--- config.mk ---
export PLATFORM = asap7
export DESIGN_NAME = seq_pattern_tx
export DESIGN_NICKNAME = d
export VERILOG_FILES = /design/src/rtl/seq_tx_pkg.sv /design/src/rtl/seq_bit_timer.sv /design/src/rtl/seq_pattern_tx.sv
export SDC_FILE = /design/constraint.sdc
export NUM_CORES = 1
export LEC_CHECK = 0
export BUFFER_PORTS_ARGS = -buffer_cell BUFx2_ASAP7_75t_R
export CORE_ASPECT_RATIO = 1.2
export CORE_MARGIN = 1.2
export CORE_UTILIZATION = 46
export CORNER = TC
export DETAILED_ROUTE_END_ITERATION = 16
export GPL_TIMING_DRIVEN = 0
export HOLD_SLACK_MARGIN = 6.0
export PLACE_DENSITY = 0.68
export SKIP_CTS_REPAIR_TIMING = 1
export SLEW_MARGIN = 20
export SYNTH_ARGS = -nofsm -noshare
export SYNTH_HDL_FRONTEND = slang
export SYNTH_HIERARCHICAL = 1
export SYNTH_MINIMUM_KEEP_SIZE = 0
export SYNTH_SLANG_ARGS = --single-unit
--- constraint.sdc ---
# times in ps, capacitances in fF
create_clock -name clk -period 334 [get_ports clk]
set_input_delay 33.4 -clock clk [delete_from_list [all_inputs] [get_ports clk]]
set_output_delay 33.4 -clock clk [all_outputs]
set_load 2 [all_outputs]
--- src/rtl/seq_tx_pkg.sv ---
// Shared types and constants for the serial pattern transmitter.
package seq_tx_pkg;

    typedef enum logic {
        IDLE  = 1'b0,
        SHIFT = 1'b1
    } state_t;

    localparam int DIV_W = 4;

    // Default stimulus: the "1011" sequence the loopback detector looks for.
    localparam logic [7:0] DEFAULT_PATTERN = 8'b0000_1011;
    localparam int         DEFAULT_LEN     = 4;

    function automatic int calc_len_w(input int pat_w);
        return $clog2(pat_w) + 1;
    endfunction

endpackage

--- src/rtl/seq_bit_timer.sv ---
// Bit-period timer: a div+1 down-counter that flags the last cycle of each bit.
module seq_bit_timer
    import seq_tx_pkg::*;
(
    input  logic             clk,
    input  logic             rst_n,
    input  logic             en,
    input  logic             load,
    input  logic [DIV_W-1:0] div,
    output logic             bit_end
);

    logic [DIV_W-1:0] r_cnt;

    // NOTE: sequential state uses non-blocking assignments only, so every
    // register sees the pre-edge value of every other register.
    always_ff @(posedge clk) begin
        if (!rst_n) begin
            r_cnt <= '0;
        end else if (load) begin
            r_cnt <= div;
        end else if (en) begin
            r_cnt <= (r_cnt == '0) ? div : r_cnt - 1'b1;
        end
    end

    assign bit_end = en && (r_cnt == '0);

endmodule

--- src/rtl/seq_pattern_tx.sv ---
// Serial pattern transmitter, MSB-first with programmable bit period.
// Continuous-loop mode is compiled in only when SEQ_TX_LOOP_EN is defined.
module seq_pattern_tx
    import seq_tx_pkg::*;
#(
    parameter  int PAT_W = 8,
    localparam int LEN_W = calc_len_w(PAT_W)
) (
    input  logic             clk,
    input  logic             rst_n,
    input  logic             start,
    input  logic [PAT_W-1:0] pattern,
    input  logic [LEN_W-1:0] len,
    input  logic [DIV_W-1:0] div,
    input  logic             loop,
    output logic             ser_out,
    output logic             bit_strobe,
    output logic             busy,
    output logic             done
);

    localparam int IDX_W = $clog2(PAT_W);

    state_t             r_state;
    logic [PAT_W-1:0]   r_pat;
    logic [LEN_W-1:0]   r_len;
    logic [DIV_W-1:0]   r_div;
    logic [IDX_W-1:0]   r_idx;

    logic [LEN_W-1:0]   w_len_clamped;
    logic [IDX_W-1:0]   w_first_idx;
    logic [IDX_W-1:0]   w_last_idx;
    logic [IDX_W-1:0]   w_next_idx;
    logic               w_accept;
    logic               w_loop;
    logic               w_bit_end;
    logic [DIV_W-1:0]   w_timer_div;

`ifdef SEQ_TX_LOOP_EN
    assign w_loop = loop;
`else
    assign w_loop = loop & 1'b0;
`endif

    assign w_len_clamped = (len > LEN_W'(PAT_W)) ? LEN_W'(PAT_W) : len;
    assign w_first_idx   = IDX_W'(w_len_clamped - 1'b1);
    assign w_last_idx    = IDX_W'(r_len - 1'b1);
    assign w_next_idx    = r_idx - 1'b1;
    assign w_accept      = (r_state == IDLE) && start && (len != '0);

    // At acceptance the captured div is not yet valid, so load from the port.
    assign w_timer_div   = (r_state == IDLE) ? div : r_div;

    seq_bit_timer u_timer (
        .clk     (clk),
        .rst_n   (rst_n),
        .en      (r_state == SHIFT),
        .load    (w_accept),
        .div     (w_timer_div),
        .bit_end (w_bit_end)
    );

    always_ff @(posedge clk) begin
        if (!rst_n) begin
            r_state    <= IDLE;
            r_pat      <= '0;
            r_len      <= '0;
            r_div      <= '0;
            r_idx      <= '0;
            ser_out    <= 1'b0;
            bit_strobe <= 1'b0;
            busy       <= 1'b0;
            done       <= 1'b0;
        end else begin
            bit_strobe <= 1'b0;
            done       <= 1'b0;
            case (r_state)
                IDLE: begin
                    ser_out <= 1'b0;
                    busy    <= 1'b0;
                    if (w_accept) begin
                        r_pat      <= pattern;
                        r_len      <= w_len_clamped;
                        r_div      <= div;
                        r_idx      <= w_first_idx;
                        ser_out    <= pattern[w_first_idx];
                        bit_strobe <= 1'b1;
                        busy       <= 1'b1;
                        r_state    <= SHIFT;
                    end
                end
                SHIFT: begin
                    if (w_bit_end) begin
                        if (r_idx != '0) begin
                            r_idx      <= w_next_idx;
                            ser_out    <= r_pat[w_next_idx];
                            bit_strobe <= 1'b1;
                        end else if (w_loop) begin
                            r_idx      <= w_last_idx;
                            ser_out    <= r_pat[w_last_idx];
                            bit_strobe <= 1'b1;
                            done       <= 1'b1;
                        end else begin
                            ser_out    <= 1'b0;
                            busy       <= 1'b0;
                            done       <= 1'b1;
                            r_state    <= IDLE;
                        end
                    end
                end
                default: r_state <= IDLE;
            endcase
        end
    end

endmodule

==> results_dict.tcl, run 1 <==
set metrics [dict create \
    status "finished, final reports clean" \
    use_m4_pct 1.94 \
    post-place-cells 227 \
    wl_um 362 \
    gp_congestion 0.482 \
    fin_setup_tns_ps 0 \
    power_leakage_nw 19.2 \
    post-route-drc-count 0 \
    ys_seq_area_share_pct 34.0 \
    slew_violations 0 \
    cts_tree "done" \
    min_path_cells 2 \
    synthCells 155 \
    p_switching_mw 0.0649 \
    p_int_mw 0.153 \
    worst_path_most_repeated_cell "BUFx6f" \
    dr_total_vias 1466 \
    finalHoldViolations 0 \
    rsz0062_at_grt "no" \
    swShare_pct 29.7 \
    setup_viol 0 \
    netlist_area_um2 19.7 \
    timing.final.crit_period_ps 322 \
    dieArea_um2 80.2 \
    fin_crit_sh_pct 96.3 \
    start_kind "flop" \
    slowest_stage "DFFHQNx1" \
    seqPwrFrac_pct 45.8 \
    cts-root-buf "BUFx2" \
    fmax_mhz 3110 \
    grt.overflow.total 0 \
    cp-end-kind "flop" \
    cp.required_ps 372 \
    max-clock-path-buffers 2 \
    grt_pass1_wl_um 588 \
    fin_nets 202 \
    critical_path_class "reg -> reg" \
    finalClockSkew_ps 5.28 \
    ys_types 33 \
    drive_above_1_share_pct 49.2 \
    grt.busiest_layer "M3" \
    power.density_mw_per_mm2 9300 \
    grt_max_degree 14 \
    critPathTopFamily "simple AND/OR/NAND/NOR gates" \
    yosysWarnings 33 \
    drt-initial-drc-count 44 \
    first_pass_iters 3 \
    min-delay-start "div[1]" \
    cts_buffers 3 \
    cp.depth 10 \
    wl_per_cell_um 1.55 \
    ys_ff_latch 23 \
    tightest_slew_ps 58.9 \
    instances_no_fill 233 \
    slew_headroom_pct 81.6 \
    worstPathBufferInverterCount 4 \
    startpoint "r_state" \
    start_util_pct 47.8 \
    insertion_delay_ps 50 \
    path_clk_slew_ps 42 \
    fp.dieW_um 8.38 \
    clock-sinks 23 \
    chipHeight_um 9.58 \
    ios 24 \
    reg2regPathDepth 10 \
    grtUsagem3_pct 11.8 \
    cap_violations 0 \
    hold_path_class "in -> reg" \
    fin_ws_ps 12.3 \
    r2r-start "r_state" \
    use_m2_pct 11.7 \
    rows 26 \
    htree_levels 1 \
    critPathMaxStageDelay_ps 61 \
    crit_chain "BUFx6f > INVx2 > BUFx6f > AND4x2 > AND2x4 > INVx1 > OR3x1 > NAND2x2 > OA21x2 > OA211x2" \
    ir_worst_vdd_mv 4.57 \
    grt_util_all_layers_pct 5.59 \
    port_buffers 20 \
    fin_util_pct 56.8 \
    viasPerCell 6.29 \
    pwr-share-clk_pct 21.8 \
    p_comb_share_pct 32.5 \
    hold_slack_ps 9.47 \
    grt_pass1_vias 1394 \
    syn_area_per_cell_um2 0.127 \
    diodes 0 \
    core_um2 41.3 \
    worstPathArrival_ps 359 \
    synth_fp_nets 175 \
    area_delta_synth_final_pct 18.9 \
    drtAntennaViolNets 0 \
    hpwlAfterDp_um 278 \
    post-place-ws_ps -17.7 \
    cp_max_fo 13 \
]
[cell type report]
cell class              instances  area [um^2]
flip-flops and latches         23         6.71
well taps                      52         1.52
repair buffers                 22         1.63
multi-input cells             106         11.2
clock buffers                   4        0.423
inverters                      16        0.714
plain buffers                  10         1.28
fillers                       239         17.8
[worst register-to-register path, stage delays in order (launching register included)]
cell      delay (ps)
DFFHQNx1          61
BUFx6f            26
INVx2             14
BUFx6f            24
AND4x2            43
AND2x4            25
INVx1              9
OR3x1             37
NAND2x2           23
OA21x2            25
OA211x2           24
[routing by layer]
layer,routed length (um),vias to the layer above
M3,177,59
M5,16,0
M2,140,795
M1,-,595
M4,27,17
M6,0,0
M7,0,-
[power by group through the flow]
stage | Clock, mW | Sequential (mW) | Combinational (mW)
2_1_floorplan | 0 | 0.102 | 0.0581
3_3_place_gp | 0 | 0.103 | 0.0674
3_5_place_dp | 0 | 0.103 | 0.0683
4_1_cts | 0.0482 | 0.0997 | 0.0686
5_1_grt | 0.0499 | 0.100 | 0.0743
6_report | 0.0475 | 0.0998 | 0.0708
[kinds of logic (layout without fill, tap and decap cells)]
| family | after synthesis | after routing | share of synthesized area, % |
|---|---|---|---|
| compound gates | 58 | 58 | 33.5 |
| simple gates | 47 | 47 | 22.5 |
| buf+inv | 26 | 52 | 9.31 |
| flops | 23 | 23 | 34.0 |
| xor+xnor | 1 | 1 | 0.812 |
[path summary, 6_finish.rpt]
kind | to | slack [ps]
worst min-delay path | r_div[1] | 9
worst max-delay path | r_idx[0] | 12
worst min register to register | busy | 66
worst max register to register | r_idx[0] | 12
[layout by cell type, fill, tap and decap left out, types with 5 or more instances in the layout]
| cell type | instances |
|---|---|
| DFFHQNx1 | 23 |
| AND2x2 | 6 |
| OA211x2 | 15 |
| AO21x1 | 9 |
| BUFx2 | 25 |
| AOI21x1 | 6 |
| OR3x1 | 5 |
| INVx1 | 15 |
| NAND2x1 | 16 |
| OA21x2 | 18 |
[through the flow]
stage	total power, mW	instance area (um^2)
3_5_place_dp	0.172	22.7
3_3_place_gp	0.171	22.7
6_report	0.218	23.5
5_1_grt	0.224	23.5
4_1_cts	0.217	23.1
2_1_floorplan	0.160	19.7
[sequential cells by signal, indices dropped and copies added, names as in the netlist]
signal         cells
bit_strobe         1
busy               1
ser_out            1
r_pat              7
r_idx              3
r_div              4
r_state            1
done               1
u_timer/r_cnt      4
[cell usage after synthesis (all sizes together)]
| cell | count | area, um^2 |
|---|---|---|
| AND2 | 7 | 0.671 |
| AND3 | 3 | 0.262 |
| AND4 | 3 | 0.335 |
| AND5 | 1 | 0.117 |
| AO21 | 9 | 0.787 |
| AO22 | 2 | 0.277 |
| AO221 | 2 | 0.306 |
| AOI21 | 6 | 0.700 |
| AOI211 | 2 | 0.350 |
| BUF | 10 | 1.14 |
| DFFHQN | 23 | 6.71 |
| INV | 16 | 0.700 |
| NAND2 | 17 | 1.55 |
| NAND3 | 1 | 0.160 |
| NOR2 | 4 | 0.350 |
| OA21 | 18 | 1.84 |
| OA211 | 15 | 1.75 |
| OA22 | 1 | 0.146 |
| OA31 | 1 | 0.219 |
| OAI21 | 2 | 0.233 |
| OR2 | 4 | 0.350 |
| OR3 | 5 | 0.437 |
| OR4 | 2 | 0.204 |
| XNOR2 | 1 | 0.160 |
Note: power is estimated with default switching activity, not from simulation.
==> run 2: changes to the inputs <==
Settings changed: BUFFER_PORTS_ARGS -buffer_cell BUFx2_ASAP7_75t_R to -buffer_cell BUFx3_ASAP7_75t_R, CAP_MARGIN set to 20, CORE_UTILIZATION 46 to 51, PLACE_DENSITY 0.68 to 0.74.
==> run 2 against run 1 <==
First-iteration DRC count is 6.8% lower. Routed wire length is 1.9% lower. Highest routed layer unchanged. Sequential share of layout area hardly changed. Worst hold slack worse by 1.1 ps. Power is 4.6% lower.
==> results_dict.tcl, run 2 (synthesis gave the netlist of run 1 again) <==
set metrics [dict create \
    status "finished, final reports clean" \
    crit_chain "BUFx4f > INVx2 > BUFx4f > AND4x2 > AND2x4 > INVx1 > OR3x1 > NAND2x2 > OA21x2 > OA211x2" \
    grt_max_degree 14 \
    layout_commonest_cell "BUFx3" \
    p_comb_share_pct 34.4 \
    wl_per_cell_um 1.55 \
    cp.required_ps 372 \
    power_leakage_nw 19.6 \
    wl_m4_um 25 \
    largest_register_ffs 7 \
    critPathMaxStageDelay_ps 59 \
    gp_congestion 0.466 \
    p_switching_mw 0.0635 \
    finalHoldViolations 0 \
    fin_ws_ps 10.8 \
    slew_violations 0 \
    seqPwrFrac_pct 47.9 \
    start_kind "flop" \
    start_util_pct 54.2 \
    slowest_stage "DFFHQNx1" \
    worstPathBufferInverterCount 4 \
    hold_slack_ps 8.41 \
    viasPerCell 6.35 \
    hpwlAfterDp_um 275 \
    cts-root-buf "BUFx2" \
    insertion_delay_ps 48 \
    dpl_cell_area_um2 22.9 \
    wl_m2_um 137 \
    cts_buffers 3 \
    final_cell_mix "BUFx3 (24), DFFHQNx1 (23), OA21x2 (18)" \
    slew_headroom_pct 81.7 \
    first_pass_iters 3 \
    ir_worst_vdd_mv 4.62 \
    worstPathArrival_ps 362 \
    setup_viol 0 \
    grt_pass1_vias 1403 \
    wl_um 355 \
    diodes 0 \
    drt-initial-drc-count 41 \
    core_um2 36.4 \
    timing.final.crit_period_ps 323 \
    ios 24 \
    clock-sinks 23 \
    area_delta_synth_final_pct 18.8 \
    pwr-share-clk_pct 17.6 \
    power.density_mw_per_mm2 8880 \
    drtAntennaViolNets 0 \
    chipHeight_um 9.22 \
    path_clk_slew_ps 38 \
    hold_path_class "in -> reg" \
    post-place-cells 223 \
    fin_util_pct 64.5 \
    fin_nets 202 \
    cp_max_fo 13 \
    grt_pass1_wl_um 597 \
    grt.overflow.total 0 \
    critical_path_class "reg -> reg" \
    wl_m3_um 176 \
    fmax_mhz 3090 \
    design_area_um2 23.5 \
    drive_above_1_share_pct 49.2 \
    p_int_mw 0.145 \
    htree_levels 1 \
    top_register "r_pat" \
    max-clock-path-buffers 2 \
    finalClockSkew_ps 4.18 \
    rows 24 \
    cp-end-kind "flop" \
    worst_path_most_repeated_cell "BUFx4f" \
    top_regs "r_pat: 7 flops, r_div: 4 flops, u_timer/r_cnt: 4 flops" \
    grt_util_all_layers_pct 5.95 \
    dieArea_um2 74.4 \
    critPathTopFamily "simple AND/OR/NAND/NOR gates" \
    cts_tree "done" \
    swShare_pct 30.5 \
    fin_crit_sh_pct 96.8 \
    cap_violations 0 \
    post-place-ws_ps -16.9 \
    tightest_slew_ps 58.6 \
    instances_no_fill 229 \
    fp.dieW_um 8.08 \
    rsz0062_at_grt "no" \
    port_buffers 20 \
    post-route-drc-count 0 \
    dr_total_vias 1454 \
]
==> run 2: cell count changes in the layout (fill, tap and decap cells not counted) <==
cell,change
BUFx10,-1
BUFx2,-19
BUFx3,+20
BUFx4f,+2
BUFx6f,-2
==> run 2: layer usage <==
layer,share of wire (%),GRT usage [%],up-vias
M7,0,0,-
M6,0,0,0
M5,4.5,2.37,0
M4,7.0,1.57,16
M3,50,12.0,81
M2,39,12.8,762
M1,-,-,595
==> run 2: final timing paths <==
check             startpoint                to  depth (start not counted)  slack (ps)
hold / removal         rst_n  u_timer/r_cnt[2]                          2           8
setup reg to reg     r_state          r_idx[0]                         10          11
setup / recovery     r_state          r_idx[0]                         10          11
hold reg to reg         busy              busy                          2          66
==> run 2: power groups by stage <==
stage	combinational (mW)	sequential (mW)	clock [mW]
floorplan	0.0581	0.102	0
global placement	0.0689	0.103	0
detailed placement	0.0698	0.103	0
CTS	0.0700	0.0998	0.0371
global route	0.0754	0.100	0.0391
finish	0.0717	0.0998	0.0367
==> run 2: through the flow <==
| stage | power [mW] | setup TNS [ps] |
|---|---|---|
| 2_1_floorplan | 0.160 | 0 |
| 3_3_place_gp | 0.172 | -22.0 |
| 3_5_place_dp | 0.173 | -29.1 |
| 4_1_cts | 0.207 | -34.1 |
| 5_1_grt | 0.215 | 0 |
| 6_report | 0.208 | 0 |
==> run 2: layout make-up <==
type | count | area, um^2
Buffer | 10 | 1.22
Clock buffer | 4 | 0.292
Fill cell | 219 | 12.9
Inverter | 16 | 0.714
Multi-Input combinational cell | 106 | 11.2
Sequential cell | 23 | 6.71
Tap cell | 48 | 1.40
Timing Repair Buffer | 22 | 1.92
==> run 3: changes to the inputs <==
Settings changed: CAP_MARGIN 20 to not set, CORE_UTILIZATION 51 to 55, PLACE_DENSITY 0.74 to 0.76.
Clock period 334 ps to 300 ps, I/O delays scaled along.
==> run 3 against run 2 <==
Clock skew decreased by 0.29 ps. Worst hold slack got worse by 1.8 ps. Largest power group unchanged. Register-to-register slack got worse by 5 ps. Via count increased by 5.2%.
==> results_dict.tcl, run 3 (synthesis gave the netlist of run 1 again) <==
set metrics [dict create \
    min-delay-start "pattern[5]" \
    top_regs "r_pat: 7 flops, r_div: 4 flops, u_timer/r_cnt: 4 flops" \
    diodes 0 \
    drive_above_1_share_pct 54.0 \
    rows 23 \
    timing.final.crit_period_ps 294 \
    slew_headroom_pct 81.9 \
    power_leakage_nw 21.9 \
    cts-root-buf "BUFx2" \
    pwr-share-clk_pct 17.1 \
    post-route-drc-count 0 \
    ir_worst_vdd_mv 6.12 \
    htree_levels 1 \
    status "finished, final reports clean" \
    fin_setup_tns_ps 0 \
    slew_violations 0 \
    max-clock-path-buffers 2 \
    largest_register_ffs 7 \
    drtAntennaViolNets 0 \
    fp.dieW_um 7.87 \
    dr_total_vias 1529 \
    post-place-cells 221 \
    area_delta_synth_final_pct 26.7 \
    hold_path_class "in -> reg" \
    design_area_um2 25.0 \
    clock-sinks 23 \
    dpl_cell_area_um2 23.0 \
    hpwlAfterDp_um 274 \
    layout_commonest_cell "BUFx3" \
    startpoint "r_state" \
    final_cell_mix "BUFx3 (33), DFFHQNx1 (23), OA21x2 (18)" \
    grt_util_all_layers_pct 6.38 \
    grt_max_degree 14 \
    finalPower_mw 0.242 \
    start_util_pct 58.9 \
    fin_crit_sh_pct 98.0 \
    dieArea_um2 70.5 \
    port_buffers 20 \
    first_pass_iters 2 \
    wl_per_cell_um 1.52 \
    critical_path_class "reg -> reg" \
    drt-initial-drc-count 73 \
    grt_pass1_wl_um 583 \
    cp-end-kind "flop" \
    setup_viol 0 \
    gp_congestion 0.468 \
    fmax_mhz 3400 \
    grt_pass1_vias 1363 \
    fin_nets 219 \
    cap_violations 0 \
    top_register "r_pat" \
    p_comb_share_pct 37.0 \
    core_um2 33.5 \
    rsz0062_at_grt "yes" \
    worstPathArrival_ps 332 \
    finalHoldViolations 0 \
    start_kind "flop" \
    r2r-start "r_state" \
    hold_slack_ps 6.66 \
    wl_um 370 \
    finalClockSkew_ps 3.89 \
    p_int_mw 0.168 \
    n_fill_cell 179 \
    swShare_pct 30.4 \
    cts_tree "done" \
    cp.required_ps 338 \
    chipHeight_um 8.96 \
    p_switching_mw 0.0735 \
    viasPerCell 6.27 \
    seqPwrFrac_pct 45.9 \
    power.density_mw_per_mm2 9680 \
    grt.overflow.total 0 \
    path_clk_slew_ps 40 \
    ios 24 \
    instances_no_fill 244 \
    tightest_slew_ps 58.0 \
    cts_buffers 3 \
    insertion_delay_ps 49 \
    cp_max_fo 6 \
]
[run 3: cell types whose count changed in the layout (fill, tap and decap cells not counted), sizes merged]
cell  before  now
BUF       36   53
[run 3: worst paths after layout]
kind,to,slack (ps),cells past startpoint
setup / recovery,r_idx[0],6,10
hold / removal,r_pat[5],7,2
setup reg to reg,r_idx[0],6,10
hold reg to reg,busy,66,2
[run 3: final cells by class]
class	count	area, um^2	share of cell area (%)
Inverter	16	0.773	3.09
Clock buffer	4	0.292	1.17
Multi-Input combinational cell	106	11.2	44.8
Sequential cell	23	6.71	26.8
Buffer	10	1.40	5.60
Timing Repair Buffer	39	3.30	13.2
Tap cell	46	1.34	5.36
[run 3: metal layers]
metal / vias up / track usage (%) / wire, um
M4: 18 / 2.06 / 29
M5: 0 / 2.61 / 21
M3: 72 / 13.0 / 177
M1: 629 / - / -
M2: 810 / 13.3 / 142
M7: - / 0 / 0
M6: 0 / 0 / 0
[run 3: power by group through the flow]
stage	Clock, mW	Combinational (mW)	Sequential, mW
finish	0.0414	0.0894	0.111
global route	0.0429	0.0936	0.112
CTS	0.0411	0.0795	0.111
detailed placement	0	0.0793	0.115
global placement	0	0.0782	0.115
floorplan	0	0.0662	0.114
[run 3: stage by stage]
stage               util (%)  setup slack, ps
floorplan                  -            0.788
global placement        68.7            -10.7
detailed placement      68.7            -12.1
CTS                     69.5            -13.8
global route            74.6            -1.96
finish                  74.6             6.05
[run 3: critical path, stage by stage, from the launching register on]
cell and delay [ps]:
DFFHQNx1 60, BUFx6f 25, INVx5 9, BUFx12f 15
AND4x2 39, AND2x4 23, INVx2 6, OR3x1 37
NAND2x2 20, OA21x2 24, OA211x2 24
